==> config.mk <==
export PLATFORM = asap7
export DESIGN_NAME = fetch_unit
export DESIGN_NICKNAME = d
export VERILOG_FILES = /design/src/rtl/fetch_pkg.sv /design/src/rtl/fetch_queue.sv /design/src/rtl/fetch_unit.sv
export SDC_FILE = /design/constraint.sdc
export NUM_CORES = 1
export LEC_CHECK = 0
export ABC_CLOCK_PERIOD_IN_PS = 650
export BUFFER_PORTS_ARGS = -buffer_cell BUFx2_ASAP7_75t_R
export CELL_PAD_IN_SITES_DETAIL_PLACEMENT = 0
export CELL_PAD_IN_SITES_GLOBAL_PLACEMENT = 1
export CORE_MARGIN = 1
export CORE_UTILIZATION = 40
export CORNER = BC
export DETAILED_ROUTE_END_ITERATION = 10
export PLACE_DENSITY = 0.81
export SYNTH_ARGS = -nofsm -noshare
export SYNTH_HDL_FRONTEND = slang
export SYNTH_SLANG_ARGS = --single-unit
==> constraint.sdc <==
# times in ps, capacitances in fF
create_clock -name clk -period 650 [get_ports clk]
set_input_delay 0 -clock clk [delete_from_list [all_inputs] [get_ports clk]]
set_output_delay 0 -clock clk [all_outputs]
set_load 2 [all_outputs]
==> src/rtl/fetch_pkg.sv <==
// Shared definitions for the instruction fetch unit.
//   - WORD_SIZE_DEF : default data/address/instruction width
//   - fetch_state_e : fetch FSM state encoding
package fetch_pkg;

  localparam int WORD_SIZE_DEF = 16;

  typedef enum logic [2:0] {
    IDLE  = 3'd0,
    REQ   = 3'd1,
    WAIT  = 3'd2,
    DRAIN = 3'd3,
    ERROR = 3'd4
  } fetch_state_e;

endpackage

==> src/rtl/fetch_queue.sv <==
// Prefetch FIFO, DEPTH entries of W bits, with synchronous flush.
// Ports:
//   clk, reset      : clock, synchronous active-high reset
//   flush           : empty the queue this cycle (wins over push)
//   push, push_data : write an entry at the tail
//   pop             : retire the head entry (ignored when empty)
//   head_valid      : queue non-empty
//   head_data       : head entry, zero when empty
//   count           : current occupancy (0..DEPTH)
module fetch_queue #(
  parameter int W     = 32,
  parameter int DEPTH = 4
) (
  input  logic                     clk,
  input  logic                     reset,
  input  logic                     flush,
  input  logic                     push,
  input  logic [W-1:0]             push_data,
  input  logic                     pop,
  output logic                     head_valid,
  output logic [W-1:0]             head_data,
  output logic [$clog2(DEPTH):0]   count
);

  localparam int AW = $clog2(DEPTH);

  logic [DEPTH-1:0][W-1:0] mem;
  logic [AW-1:0]           wr_ptr, rd_ptr;
  logic [AW:0]             cnt;
  logic                    do_pop;

  assign do_pop = pop && (cnt != '0);

  always_ff @(posedge clk) begin
    if (reset || flush) begin
      wr_ptr <= '0;
      rd_ptr <= '0;
      cnt    <= '0;
    end else begin
      if (push)   wr_ptr <= wr_ptr + AW'(1);
      if (do_pop) rd_ptr <= rd_ptr + AW'(1);
      cnt <= cnt + (AW+1)'(push) - (AW+1)'(do_pop);
    end
  end

  // Storage needs no reset; the valid count gates what is visible.
  always_ff @(posedge clk) begin
    if (push) mem[wr_ptr] <= push_data;
  end

  // Head comes straight from the storage flops, so a written entry is
  // visible the cycle after the write with no extra pipeline stage.
  assign head_valid = (cnt != '0);
  assign head_data  = head_valid ? mem[rd_ptr] : '0;
  assign count      = cnt;

endmodule

==> src/rtl/fetch_unit.sv <==
// Instruction fetch unit: issues single outstanding memory reads, buffers
// returned instructions in a prefetch queue and hands them to a consumer
// with a valid/ready handshake. Redirects flush the queue and restart
// fetching; an in-flight read is drained and its data discarded.
// Optional build macro: FETCH_TIMEOUT_EN adds a memory wait timeout that
// parks the FSM in ERROR with fetch_error=1 until reset.
// Ports:
//   clk, reset            : clock, synchronous active-high reset
//   readM, address        : memory read request and address
//   data, inputReady      : memory read data and its valid strobe
//   redirect, redirect_pc : control-flow change and new fetch address
//   inst_valid/inst/inst_pc, inst_ready : queue head handshake
//   num_inst              : count of delivered instructions (wraps)
//   fetch_error           : sticky memory timeout flag
module fetch_unit
  import fetch_pkg::*;
#(
  parameter int                   WORD_SIZE      = WORD_SIZE_DEF,
  parameter int                   DEPTH          = 4,
  parameter logic [WORD_SIZE-1:0] RESET_PC       = '0,
  parameter int                   TIMEOUT_CYCLES = 64
) (
  input  logic                 clk,
  input  logic                 reset,
  output logic                 readM,
  output logic [WORD_SIZE-1:0] address,
  input  logic [WORD_SIZE-1:0] data,
  input  logic                 inputReady,
  input  logic                 redirect,
  input  logic [WORD_SIZE-1:0] redirect_pc,
  output logic                 inst_valid,
  output logic [WORD_SIZE-1:0] inst,
  output logic [WORD_SIZE-1:0] inst_pc,
  input  logic                 inst_ready,
  output logic [WORD_SIZE-1:0] num_inst,
  output logic                 fetch_error
);

  localparam int CNT_W = $clog2(DEPTH) + 1;

  fetch_state_e             state, state_nxt;
  logic [WORD_SIZE-1:0]     fetch_pc, addr_q, num_q;
  logic                     push, pop;
  logic [2*WORD_SIZE-1:0]   q_head;
  logic [CNT_W-1:0]         q_count;

`ifdef FETCH_TIMEOUT_EN
  localparam int TW = $clog2(TIMEOUT_CYCLES + 1);
  logic [TW-1:0] wait_cnt;
  logic          timeout_hit;

  always_ff @(posedge clk) begin
    if (reset)
      wait_cnt <= '0;
    else if ((state == WAIT || state == DRAIN) && !inputReady)
      wait_cnt <= wait_cnt + TW'(1);
    else
      wait_cnt <= '0;
  end

  // Fires on the last allowed wait cycle; ERROR follows on the next edge.
  assign timeout_hit = !inputReady && (wait_cnt == TW'(TIMEOUT_CYCLES - 1));
  assign fetch_error = (state == ERROR);
`else
  assign fetch_error = 1'b0;
`endif

  always_ff @(posedge clk) begin
    if (reset) state <= IDLE;
    else       state <= state_nxt;
  end

  always_comb begin
    state_nxt = state;
    push      = 1'b0;
    case (state)
      IDLE:  if (q_count != CNT_W'(DEPTH)) state_nxt = REQ;
      REQ:   state_nxt = redirect ? DRAIN : WAIT;
      WAIT: begin
        if (inputReady) begin
          state_nxt = IDLE;
          push      = !redirect;   // data racing a redirect is stale
        end else if (redirect) begin
          state_nxt = DRAIN;
`ifdef FETCH_TIMEOUT_EN
        end else if (timeout_hit) begin
          state_nxt = ERROR;
`endif
        end
      end
      DRAIN: begin
        if (inputReady) state_nxt = IDLE;
`ifdef FETCH_TIMEOUT_EN
        else if (timeout_hit) state_nxt = ERROR;
`endif
      end
`ifdef FETCH_TIMEOUT_EN
      ERROR: state_nxt = ERROR;
`endif
      default: state_nxt = IDLE;
    endcase
  end

  // Redirect beats a same-cycle pop: the head being accepted is flushed.
  assign pop = inst_valid && inst_ready && !redirect;

  always_ff @(posedge clk) begin
    if (reset) begin
      fetch_pc <= RESET_PC;
      addr_q   <= RESET_PC;
      num_q    <= '0;
    end else begin
      if (redirect)  fetch_pc <= redirect_pc;
      else if (push) fetch_pc <= addr_q + WORD_SIZE'(1);
      // Latch the request address on IDLE->REQ so it stays stable
      // through WAIT/DRAIN even if fetch_pc is redirected meanwhile.
      if (state == IDLE && state_nxt == REQ)
        addr_q <= redirect ? redirect_pc : fetch_pc;
      if (pop) num_q <= num_q + WORD_SIZE'(1);
    end
  end

  fetch_queue #(
    .W     (2*WORD_SIZE),
    .DEPTH (DEPTH)
  ) u_queue (
    .clk        (clk),
    .reset      (reset),
    .flush      (redirect),
    .push       (push),
    .push_data  ({data, addr_q}),
    .pop        (pop),
    .head_valid (inst_valid),
    .head_data  (q_head),
    .count      (q_count)
  );

  assign readM    = (state == REQ) || (state == WAIT) || (state == DRAIN);
  assign address  = addr_q;
  assign inst     = q_head[2*WORD_SIZE-1:WORD_SIZE];
  assign inst_pc  = q_head[WORD_SIZE-1:0];
  assign num_inst = num_q;

endmodule

[Word level (Yosys, flattened, before mapping)]
Index checks and enable logic that the tools add are counted.
Operators by class
  div/mod/pow operators: 0
  order comparisons: 3
  eq/ne operators: 5
  add/sub/neg operators: 6
  bitwise gates (word level): 0
  $mul: 0
  shift-type cells: 0
  muxes and demuxes: 17
  reduce and logical (&&, ||, !) cells: 12
Operators by type and width (number)
  128-bit bitwise mux: 1
  32-bit two-way mux: 3
  32-bit binary-select mux with 2-bit select: 1
  32-bit demux with 2-bit select: 1
  16-bit two-way mux: 3
  16-bit by 1-bit adder with 16-bit output (second input constant): 2
  3-bit two-way mux: 4
  3-bit one-hot mux with 4 select lines: 1
  3-bit by 1-bit == test with 1-bit output (second input constant): 2
  3-bit by 2-bit == test with 1-bit output (second input constant): 2
  2-bit by 3-bit less-than comparator with 1-bit output (second input constant): 2
  1-bit logical AND: 5
  2-bit by 1-bit adder with 2-bit output (second input constant): 2
  3-bit by 1-bit adder with 3-bit output: 1
  3-bit logical NOT: 1
  1-bit logical OR: 3
  1-bit two-way mux: 3
  3-bit != test (second input constant): 1
  3-bit nonzero test: 1
  3-bit by 1-bit subtractor with 3-bit output: 1
  2-bit by 1-bit greater-or-equal comparator with 1-bit output (second input constant): 1
  2-bit nonzero test: 1
  1-bit logical NOT: 1
Storage, ports and cells
  bits in registers: 186
  word-level logic and storage cells: 54
  memory bits (read-only): 0
  memories kept: 0
  latch bits: 0
  memory bits (writable): 0
  input bits: 37
  output and inout bits: 67

[Logic depth before layout (Yosys ltp)]
Gate-level depths: netlist of the first run.
  depth after elaboration: 5
  mapped depth: 9
  gate-level depth less buffers: 9

[Modules after synthesis]
A second synthesis of the first run with hierarchy kept.
Unflattened totals
  cells, all modules: 1085
  area, all modules: 138.262 um2
By module, submodules not included
  fetch_queue: instances 1, seq. area each 39.366 um2, area each 94.814 um2, cells each 757
  fetch_unit: instances 1, seq. area each 14.580 um2, area each 43.448 um2, cells each 328

[Worst setup path before layout of the first run]
Ideal clock, no wire load.
  path kind: register to register
  from: register u_queue.cnt[2], in the netlist u_queue.count[2]
  to: register u_queue.cnt[2], in the netlist u_queue.count[2]
  cell stages (with the launch flop): 10
  data required time: 635.0 ps
  path slack: 422.9 ps
  path buffers: 0
  arrival time: 212.0 ps
  cell sequence: DFFHQNx1 AND3x1 INVx1 AND3x1 AO21x1 NAND2x1 FAx1 XOR2x2 XNOR2x2 AND2x2
Between the ends
  word-level cells in the longest chain between the ends: 5
Ends and longest elaborated chain
  start, declared: RTL line fetch_queue.sv:29  | logic [AW:0] cnt;
  start signal, assigned: RTL line fetch_queue.sv:42  | cnt <= cnt + (AW+1)'(push) - (AW+1)'(do_pop);
  parallel branches: the longest is 4 deep, another holds 3-bit by 1-bit adder with 3-bit output
  3-bit by 1-bit subtractor with 3-bit output *: RTL line fetch_queue.sv:42
Every way passes the cells marked *.
A chain may end at the register's enable or synchronous reset.

[Worst setup path in the final report of the first run]
  from: register u_queue.rd_ptr[1]
  to: output inst[13]
Between the ends
  word-level cells in the longest chain between the ends: 3
Ends and longest elaborated chain
  start, declared: RTL line fetch_queue.sv:28  | logic [AW-1:0] wr_ptr, rd_ptr;
  start signal, assigned: RTL line fetch_queue.sv:41  | if (do_pop) rd_ptr <= rd_ptr + AW'(1);
  32-bit binary-select mux with 2-bit select: RTL line fetch_queue.sv:54  | assign head_data = head_valid ? mem[rd_ptr] : '0;
  32-bit two-way mux (implied by the code): RTL line fetch_queue.sv:54
  32-bit two-way mux: RTL line fetch_queue.sv:54
  end, declared: RTL line fetch_unit.sv:32  | output logic [WORD_SIZE-1:0] inst,
No other way between the ends. The select of a mux whose other input is x is not followed.

==> impl_metrics.env, run 1 <==
export IMPL_outcome="finished, final reports clean"
export IMPL_place_area_um2=134
export IMPL_die_w_um=19.9
export IMPL_worst_setup_path_end_kind="primary output"
export IMPL_fin_crit_sh_pct=58.2
export IMPL_crit_type="reg -> out"
export IMPL_clk_latency_ps=66
export IMPL_ys_flop_type="DFFHQNx1"
export IMPL_worstPathRequired_ps=650
export IMPL_critPathLaunchType="flop"
export IMPL_regArea_um2=54.0
export IMPL_setup_viol=0
export IMPL_dr_pass1_iters=4
export IMPL_critPathMaxFanout=35
export IMPL_clk_pin_slew_ps=14
export IMPL_drt_initial_drc_count=207
export IMPL_grt_usage_pct=8.18
export IMPL_seq_area_frac_synth_pct=42.1
export IMPL_finalMaxSlewViolations=0
export IMPL_cp_slowest_cell="DFFHQNx1"
export IMPL_final_common_cell="BUFx2"
export IMPL_core_area_um2=319
export IMPL_clockBufferDepth=2
export IMPL_final_cell_mix="BUFx2 (290), DFFHQNx1 (184), NAND2x1 (162)"
export IMPL_synthArstFlopShare_pct=0
export IMPL_areaGrowthSynthToFinish_pct=20.6
export IMPL_hold_viol_final=0
export IMPL_cp_arrival_ps=378
export IMPL_syn_area_um2=128
export IMPL_place_hpwl_um=1650
export IMPL_yosys_warnings=1
export IMPL_grt_max_degree=97
export IMPL_root_buffer="BUFx4"
export IMPL_max_stage_delay_ps=106
export IMPL_drive_gt1_share_pct=46.3
export IMPL_vias_per_cell=6.66
export IMPL_hold_path_class="in -> reg"
export IMPL_via_count=9229
export IMPL_postCtsSetupRepairBufs=0
export IMPL_die_area_um2=396
export IMPL_syn_area_per_cell_um2=0.127
export IMPL_synth_seq_cells=185
export IMPL_r2r_end="u_queue.count[2]$_SDFF_PP0_"
export IMPL_drc=0
export IMPL_worst_r2r_setup_slack_ps=347
export IMPL_numCtsBuffers=17
export IMPL_wl_um=2620
export IMPL_synth_cells=1006
export IMPL_fp_dieH_um=19.9
export IMPL_start_util_pct=40.2
export IMPL_ir_drop_uv=2800
export IMPL_rr_worst_depth=9
export IMPL_stdcell_area_um2=155
export IMPL_port_buffers=102
export IMPL_fin_cells=1386
export IMPL_synthesis_nets=1044
export IMPL_cts_htree_levels=4
export IMPL_drv_cap=0
export IMPL_slew_limit_headroom_pct=31.8
export IMPL_startpoint="u_queue.rd_ptr[1]$_SDFFE_PP0P_"
export IMPL_post_place_ws_ps=337
export IMPL_p_leak_nw=103
export IMPL_worstSetupPathDepth=4
export IMPL_multiInputGateArea_um2=63.3
export IMPL_crit_end="inst[13]"
export IMPL_fp_row_count=66
export IMPL_antenna_cells=0
export IMPL_yosys_cell_types_count=33
export IMPL_tritoncts="done"
export IMPL_grt_pass1_wl_um=4120
export IMPL_place_inst=1165
export IMPL_gp_congestion=0.530
export IMPL_grt_pass1_vias=8545
export IMPL_clock_fmax_mhz=2650
export IMPL_p_per_area_nw_per_um2=8440
export IMPL_fin_ws_ps=272
export IMPL_finalSetupTns_ps=0
export IMPL_pin_count=104
export IMPL_rsz0062_at_grt="no"
export IMPL_grt_overflow=0
export IMPL_reg2reg_from="u_queue.count[0]$_SDFF_PP0_"
export IMPL_skew_ps=5.63
export IMPL_cts_sinks=185
export IMPL_worst_pin_slew_ps=218
export IMPL_min_period_ps=378
export IMPL_drt_wirelength_per_cell_um=1.89
export IMPL_crit_family="buffers and inverters"
export IMPL_critPathBufInv=2
export IMPL_path_cells="INVx1 > OA211x2 > OA21x2 > BUFx2"
export IMPL_ant_nets=0
export IMPL_cts_resized=0
export IMPL_n_fill_cell=1671
export IMPL_finalNetCount=1279
[worst min-delay path by stage]
stage	depth (start not counted)	end	start	slack [ps]
global placement	3	fetch_pc[1]$_SDFFE_PP0P_	redirect_pc[1]	19
global route	4	num_inst[0]$_SDFFE_PP0P_	redirect	2
CTS	7	address[11]$_SDFFE_PP0P_	redirect_pc[11]	0.2
detailed placement	3	fetch_pc[1]$_SDFFE_PP0P_	redirect_pc[1]	19
floorplan	1	u_queue.mem[16]$_DFFE_PP_	data[0]	4
finish	7	address[11]$_SDFFE_PP0P_	redirect_pc[11]	3
[report_power, final]
group	leakage [nW]	total [mW]	internal [mW]	switching (mW)
Combinational	68.9	0.306	0.181	0.125
Clock	5.49	0.402	0.213	0.189
Sequential	28.9	0.597	0.530	0.0663
Total	103	1.30	0.924	0.380
[synth_stat cells (2+ instances only)]
library cell,number,area (um^2)
NOR2x1,37,3.24
OA211x2,81,9.45
AOI211x1,15,2.62
OA21x2,102,10.4
OR5x1,5,0.583
INVx1,108,4.72
BUFx6f,4,0.583
OR3x1,17,1.49
OAI21x1,23,2.68
NAND2x1,162,14.2
XNOR2x1,2,0.350
DFFHQNx1,185,53.9
AND3x1,21,1.84
AO32x1,5,0.583
AND4x1,2,0.204
AOI21x1,6,0.700
BUFx3,8,0.700
XNOR2x2,8,1.28
AND2x2,45,3.94
XOR2x2,3,0.481
AO21x1,73,6.39
OR2x2,9,0.787
OR4x1,10,1.02
BUFx2,66,4.81
[worst reg2reg max path, delay by kind of cell, from the launching register on]
| family | cells | stage delay [ps] |
|---|---|---|
| AO/OA/AOI/OAI | 1 | 20 |
| XOR/XNOR | 2 | 49 |
| adder cells (fa/ha/maj) | 1 | 19 |
| buffers and inverters | 1 | 72 |
| flip-flops | 1 | 50 |
| AND/OR/NAND/NOR | 4 | 86 |
[cell type report]
cell class / count / share of cell area, %
clock buffer: 20 / 2.90
clock inverter: 12 / 1.57
timing repair buffer: 294 / 14.1
tie: 1 / 0.0283
multi-input combinational: 633 / 41.0
inverter: 109 / 3.09
sequential: 185 / 34.9
tap: 132 / 2.49
[state kept, by name, summed over array words and instances (netlist names)]
signal and flops:
u_queue.mem 128, address 16, fetch_pc 16, num_inst 16
u_queue.count 3, state 2, u_queue.rd_ptr 2, u_queue.wr_ptr 2
[through the flow]
step           util, %  hold slack, ps  power (mW)
2_1_floorplan        -            3.58       0.842
3_3_place_gp      42.0            18.6       0.880
3_5_place_dp      42.0            19.0       0.881
4_1_cts           48.4           0.231        1.31
5_1_grt           48.5            1.90        1.34
6_report          48.5            2.55        1.30
[routing by layer]
| layer | GRT usage (%) | vias up | routed length, um |
|---|---|---|---|
| M1 | - | 3806 | - |
| M2 | 19.6 | 4954 | 1120 |
| M3 | 16.0 | 397 | 1240 |
| M4 | 1.78 | 72 | 177 |
| M5 | 2.41 | 0 | 76 |
| M6 | 0 | 0 | 0 |
| M7 | 0 | - | 0 |
[cells by family (layout without fill, tap and decap cells)]
logic type / count (synthesis) / in the layout / share of synthesized area [%]
AND/OR/NAND/NOR: 311 / 311 / 21.6
AO/OA/AOI/OAI: 308 / 308 / 26.0
buffers and inverters: 187 / 435 / 8.48
flip-flops: 185 / 185 / 42.1
XOR/XNOR: 13 / 13 / 1.65
adder cells (fa/ha/maj): 1 / 1 / 0.159
other: 1 / 1 / 0.0341
[timing repair]
action	4_1_cts	5_1_grt
hold buffers	188	0
hold endpoints to repair	107	0
endpoints found under the setup margin	0	0
Power figures use the tool's default switching activity.
==> run 2, diff against run 1 <==
--- a/config.mk
+++ b/config.mk
@@ -5,7 +5,7 @@
 export SDC_FILE = /design/constraint.sdc
 export NUM_CORES = 1
 export LEC_CHECK = 0
-export ABC_CLOCK_PERIOD_IN_PS = 650
+export ABC_CLOCK_PERIOD_IN_PS = 380
 export BUFFER_PORTS_ARGS = -buffer_cell BUFx2_ASAP7_75t_R
 export CELL_PAD_IN_SITES_DETAIL_PLACEMENT = 0
 export CELL_PAD_IN_SITES_GLOBAL_PLACEMENT = 1
==> constraint.sdc (replaced) <==
# times in ps, capacitances in fF
create_clock -name clk -period 380 [get_ports clk]
set_input_delay 0 -clock clk [delete_from_list [all_inputs] [get_ports clk]]
set_output_delay 0 -clock clk [all_outputs]
set_load 2 [all_outputs]
==> impl_metrics.env, run 2 (synthesis gave the netlist of run 1 again) <==
export IMPL_drt_initial_drc_count=174
export IMPL_skew_ps=4.62
export IMPL_outcome="finished, final reports clean"
export IMPL_max_stage_delay_ps=98
export IMPL_cp_slowest_cell="DFFHQNx3"
export IMPL_core_area_um2=319
export IMPL_start_util_pct=40.2
export IMPL_drive_gt1_share_pct=46.2
export IMPL_grt_pass1_wl_um=4150
export IMPL_clk_latency_ps=64
export IMPL_hold_viol_final=0
export IMPL_rr_worst_depth=9
export IMPL_areaGrowthSynthToFinish_pct=20.0
export IMPL_cts_sinks=185
export IMPL_n_fill_cell=1664
export IMPL_crit_type="reg -> out"
export IMPL_seq_power_share_pct=45.7
export IMPL_wl_m4_um=189
export IMPL_final_common_cell="BUFx2"
export IMPL_numCtsBuffers=17
export IMPL_p_total_mw=2.24
export IMPL_path_cells="BUFx3 > NAND2x1 > OA211x2 > OA21x2 > BUFx2"
export IMPL_ir_drop_uv=4610
export IMPL_switching_share_pct=27.6
export IMPL_drc=0
export IMPL_cts_resized=0
export IMPL_wl_um=2550
export IMPL_worst_setup_path_end_kind="primary output"
export IMPL_grt_pass1_vias=8723
export IMPL_root_buffer="BUFx4"
export IMPL_p_int_mw=1.62
export IMPL_vias_per_cell=6.70
export IMPL_reg2reg_from="u_queue.count[0]$_SDFF_PP0_"
export IMPL_clock_fmax_mhz=3380
export IMPL_antenna_cells=0
export IMPL_ant_nets=0
export IMPL_p_per_area_nw_per_um2=14500
export IMPL_r2r_end="u_queue.count[2]$_SDFF_PP0_"
export IMPL_largest_reg_flops=128
export IMPL_final_cell_mix="BUFx2 (284), DFFHQNx1 (184), NAND2x1 (162)"
export IMPL_pin_count=104
export IMPL_clkPwrFrac_pct=30.9
export IMPL_dr_pass1_iters=4
export IMPL_critPathLaunchType="flop"
export IMPL_die_w_um=19.9
export IMPL_hold_path_cell_count=7
export IMPL_via_count=9267
export IMPL_cts_htree_levels=4
export IMPL_clockBufferDepth=2
export IMPL_finalMaxSlewViolations=0
export IMPL_worstPathRequired_ps=380
export IMPL_worst_r2r_setup_slack_ps=127
export IMPL_switchingPower_uw=617
export IMPL_hold_path_class="in -> reg"
export IMPL_fp_dieH_um=19.9
export IMPL_grt_max_degree=60
export IMPL_comb_power_share_pct=23.4
export IMPL_dr_wl_m3_um=1210
export IMPL_min_period_ps=296
export IMPL_grt_usage_pct=8.13
export IMPL_clk_pin_slew_ps=14
export IMPL_grt_overflow=0
export IMPL_finalNetCount=1277
export IMPL_gp_congestion=0.543
export IMPL_setup_viol=0
export IMPL_rsz0062_at_grt="no"
export IMPL_fin_crit_sh_pct=77.9
export IMPL_tritoncts="done"
export IMPL_port_buffers=102
export IMPL_finalSetupTns_ps=0
export IMPL_worst_pin_slew_ps=208
export IMPL_critPathMaxFanout=59
export IMPL_slew_limit_headroom_pct=34.9
export IMPL_fp_row_count=66
export IMPL_die_area_um2=396
export IMPL_hold_end="address[11]$_SDFFE_PP0P_"
export IMPL_cp_arrival_ps=296
export IMPL_regMostFlops="u_queue.mem"
export IMPL_place_hpwl_um=1630
export IMPL_m2_length_um=1080
export IMPL_drv_cap=0
export IMPL_hp_start="redirect_pc[11]"
export IMPL_drt_wirelength_per_cell_um=1.84
export IMPL_p_leak_nw=103
==> run 2: critical path: cells and delay by family, from the launching register on <==
| kind | cells | cell delay [ps] |
|---|---|---|
| DFF | 1 | 98 |
| buffers and inverters | 2 | 63 |
| AOI/OAI and AO/OA | 2 | 38 |
| and+or+nand+nor | 1 | 19 |
==> run 2: power groups by stage <==
stage | Clock, mW | Sequential [mW] | Combinational [mW]
after global placement | 0 | 1.04 | 0.451
after floorplan | 0 | 1.00 | 0.439
final | 0.692 | 1.02 | 0.522
after global routing | 0.722 | 1.03 | 0.550
after detailed placement | 0 | 1.05 | 0.453
after CTS | 0.698 | 1.02 | 0.522
==> run 2: final cells by class <==
class | instances | area, um^2 | area share (%)
clock buffers | 24 | 5.13 | 3.34
multi-input cells | 633 | 63.3 | 41.2
flip-flops and latches | 185 | 54.0 | 35.1
inverters | 109 | 4.78 | 3.11
tie cells | 1 | 0.0437 | 0.0284
well taps | 132 | 3.85 | 2.50
repair buffers | 292 | 21.4 | 13.9
clock inverters | 8 | 1.22 | 0.796
==> run 2: how the worst max path moves through the flow <==
stage,startpoint,endpoint,cells past startpoint
floorplan,u_queue.count[2]$_SDFF_PP0_,u_queue.count[2]$_SDFF_PP0_,9
global placement,u_queue.count[2]$_SDFF_PP0_,u_queue.count[2]$_SDFF_PP0_,9
detailed placement,u_queue.count[0]$_SDFF_PP0_,u_queue.count[2]$_SDFF_PP0_,9
CTS,u_queue.rd_ptr[0]$_SDFFE_PP0P_,inst[9],5
global route,u_queue.rd_ptr[0]$_SDFFE_PP0P_,inst[7],5
finish,u_queue.rd_ptr[0]$_SDFFE_PP0P_,inst[5],5
==> run 2: routing by layer <==
layer / GRT usage [%] / up-vias / share of wire [%]
M1: - / 3801 / -
M6: 0 / 0 / 0
M5: 2.24 / 0 / 3.0
M3: 16.0 / 393 / 47
M4: 2.18 / 80 / 7.4
M7: 0 / - / 0
M2: 19.1 / 4993 / 42
==> run 2: timing repair <==
item / 4_1_cts / 5_1_grt
setup buffers: 0 / 0
hold buffers: 178 / 1
hold endpoints to repair: 106 / 1
==> run 2: through the flow <==
stage	area (um^2)	instances	hold slack, ps	setup WS, ps	utilization (%)
4_1_cts	154	1383	0.262	84.4	48.3
3_5_place_dp	134	1173	18.8	121	42.2
5_1_grt	154	1384	0.126	69.2	48.3
6_report	154	1384	2.56	84.2	48.3
3_3_place_gp	134	1173	18.6	125	42.2
2_1_floorplan	128	1006	3.58	153	-
==> run 3, diff against run 2 <==
--- a/config.mk
+++ b/config.mk
@@ -5,7 +5,7 @@
 export SDC_FILE = /design/constraint.sdc
 export NUM_CORES = 1
 export LEC_CHECK = 0
-export ABC_CLOCK_PERIOD_IN_PS = 380
+export ABC_CLOCK_PERIOD_IN_PS = 310
 export BUFFER_PORTS_ARGS = -buffer_cell BUFx2_ASAP7_75t_R
 export CELL_PAD_IN_SITES_DETAIL_PLACEMENT = 0
 export CELL_PAD_IN_SITES_GLOBAL_PLACEMENT = 1
==> constraint.sdc (replaced) <==
# times in ps, capacitances in fF
create_clock -name clk -period 310 [get_ports clk]
set_input_delay 0 -clock clk [delete_from_list [all_inputs] [get_ports clk]]
set_output_delay 0 -clock clk [all_outputs]
set_load 2 [all_outputs]
==> impl_metrics.env, run 3 (synthesis gave the netlist of run 1 again) <==
export IMPL_outcome="finished, final reports clean"
export IMPL_antenna_cells=0
export IMPL_cts_htree_levels=4
export IMPL_fp_dieH_um=19.9
export IMPL_stdcell_area_um2=154
export IMPL_worst_setup_path_end_kind="primary output"
export IMPL_ir_drop_uv=5830
export IMPL_worstSetupPathDepth=5
export IMPL_worst_r2r_setup_slack_ps=59
export IMPL_worstPathRequired_ps=310
export IMPL_gp_congestion=0.530
export IMPL_postCtsSetupRepairBufs=0
export IMPL_grt_overflow=0
export IMPL_cp_arrival_ps=274
export IMPL_place_area_um2=134
export IMPL_place_hpwl_um=1590
export IMPL_clk_latency_ps=64
export IMPL_path_cells="BUFx3 > NAND2x1 > OA211x2 > OA21x2 > BUFx2"
export IMPL_final_cell_mix="BUFx2 (280), DFFHQNx1 (184), NAND2x1 (162)"
export IMPL_largest_reg_flops=128
export IMPL_die_area_um2=396
export IMPL_slew_limit_headroom_pct=49.8
export IMPL_crit_type="reg -> out"
export IMPL_cts_sinks=185
export IMPL_setup_viol=0
export IMPL_areaGrowthSynthToFinish_pct=20.3
export IMPL_drt_initial_drc_count=216
export IMPL_p_leak_nw=104
export IMPL_finalNetCount=1275
export IMPL_critPathLaunchType="flop"
export IMPL_grt_max_degree=49
export IMPL_critPathBufInv=2
export IMPL_clockBufferDepth=2
export IMPL_root_buffer="BUFx4"
export IMPL_drv_cap=0
export IMPL_drive_gt1_share_pct=46.2
export IMPL_crit_family="flip-flops"
export IMPL_min_period_ps=274
export IMPL_drt_wirelength_per_cell_um=1.86
export IMPL_finalMaxSlewViolations=0
export IMPL_fp_row_count=66
export IMPL_worst_pin_slew_ps=160
export IMPL_wl_um=2570
export IMPL_finalSetupTns_ps=0
export IMPL_clock_fmax_mhz=3650
export IMPL_vias_per_cell=6.74
export IMPL_rsz0062_at_grt="no"
export IMPL_core_area_um2=319
export IMPL_skew_ps=4.15
export IMPL_port_buffers=102
export IMPL_hold_viol_final=0
export IMPL_pin_count=104
export IMPL_clk_pin_slew_ps=15
export IMPL_dr_pass1_iters=3
export IMPL_numCtsBuffers=17
export IMPL_ant_nets=0
export IMPL_grt_pass1_wl_um=4100
export IMPL_grt_usage_pct=8.02
export IMPL_tritoncts="done"
export IMPL_p_per_area_nw_per_um2=18000
export IMPL_die_w_um=19.9
export IMPL_start_util_pct=40.2
export IMPL_critPathMaxFanout=34
export IMPL_rr_worst_depth=6
export IMPL_via_count=9311
export IMPL_hold_path_cell_count=7
export IMPL_grt_pass1_vias=8616
export IMPL_drc=0
export IMPL_hold_path_class="in -> reg"
export IMPL_final_common_cell="BUFx2"
export IMPL_fin_crit_sh_pct=88.3
export IMPL_max_stage_delay_ps=74
export IMPL_timing_hold_ws_ps=1.91
export IMPL_regMostFlops="u_queue.mem"
export IMPL_cp_slowest_cell="DFFHQNx3"
## run 3: worst paths after layout
check                                      start                         to
setup / recovery  u_queue.rd_ptr[0]$_SDFFE_PP0P_                   inst[11]
hold / removal                   redirect_pc[11]   address[11]$_SDFFE_PP0P_
setup reg to reg             state[1]$_SDFF_PP0_  u_queue.mem[86]$_DFFE_PP_
hold reg to reg        u_queue.mem[55]$_DFFE_PP_  u_queue.mem[55]$_DFFE_PP_
## run 3: cell type report
type                            instances  area, um^2
Tap cell                              132        3.85
Sequential cell                       185        54.0
Tie cell                                1      0.0437
Clock buffer                           25        5.61
Multi-Input combinational cell        633        63.3
Fill cell                            1658         164
Clock inverter                          7        1.12
Timing Repair Buffer                  290        21.5
Inverter                              109        4.78
## run 3: per-layer routing
metal	share of wire [%]	global-route usage [%]	wire length, um	vias up
M7	0	0	0	-
M1	-	-	-	3797
M2	44	19.4	1120	5048
M4	7.0	2.09	179	75
M6	0	0	0	0
M3	46	15.5	1190	391
M5	3.0	2.20	78	0
## run 3: timing repair
item                      4_1_cts  5_1_grt
hold buffers                  177        1
hold endpoints to repair      107        1
gates resized for setup         0        0
## run 3: through the flow
stage / worst slack [ps] / cells / total power [mW] / utilization [%]
detailed placement: 78.8 / 1172 / 1.84 / 42.2
global route: 29.5 / 1382 / 2.85 / 48.4
global placement: 82.0 / 1172 / 1.83 / 42.2
finish: 36.3 / 1382 / 2.77 / 48.4
CTS: 40.4 / 1381 / 2.78 / 48.4
floorplan: 82.9 / 1006 / 1.77 / -
## run 3: power breakdown
group          internal, mW  switching (mW)  leakage, nW  total [mW]
Combinational         0.379           0.255         68.8       0.634
Clock                 0.530           0.360         5.99       0.890
Sequential             1.11           0.138         28.9        1.25
Total                  2.02           0.753          104        2.77
## run 3: tightest hold or removal path, cell delays in order
cell      delay [ps]
BUFx2             10
BUFx2             12
BUFx2             12
NAND2x1            6
BUFx2             13
OA211x2           17
AOI211x1           7
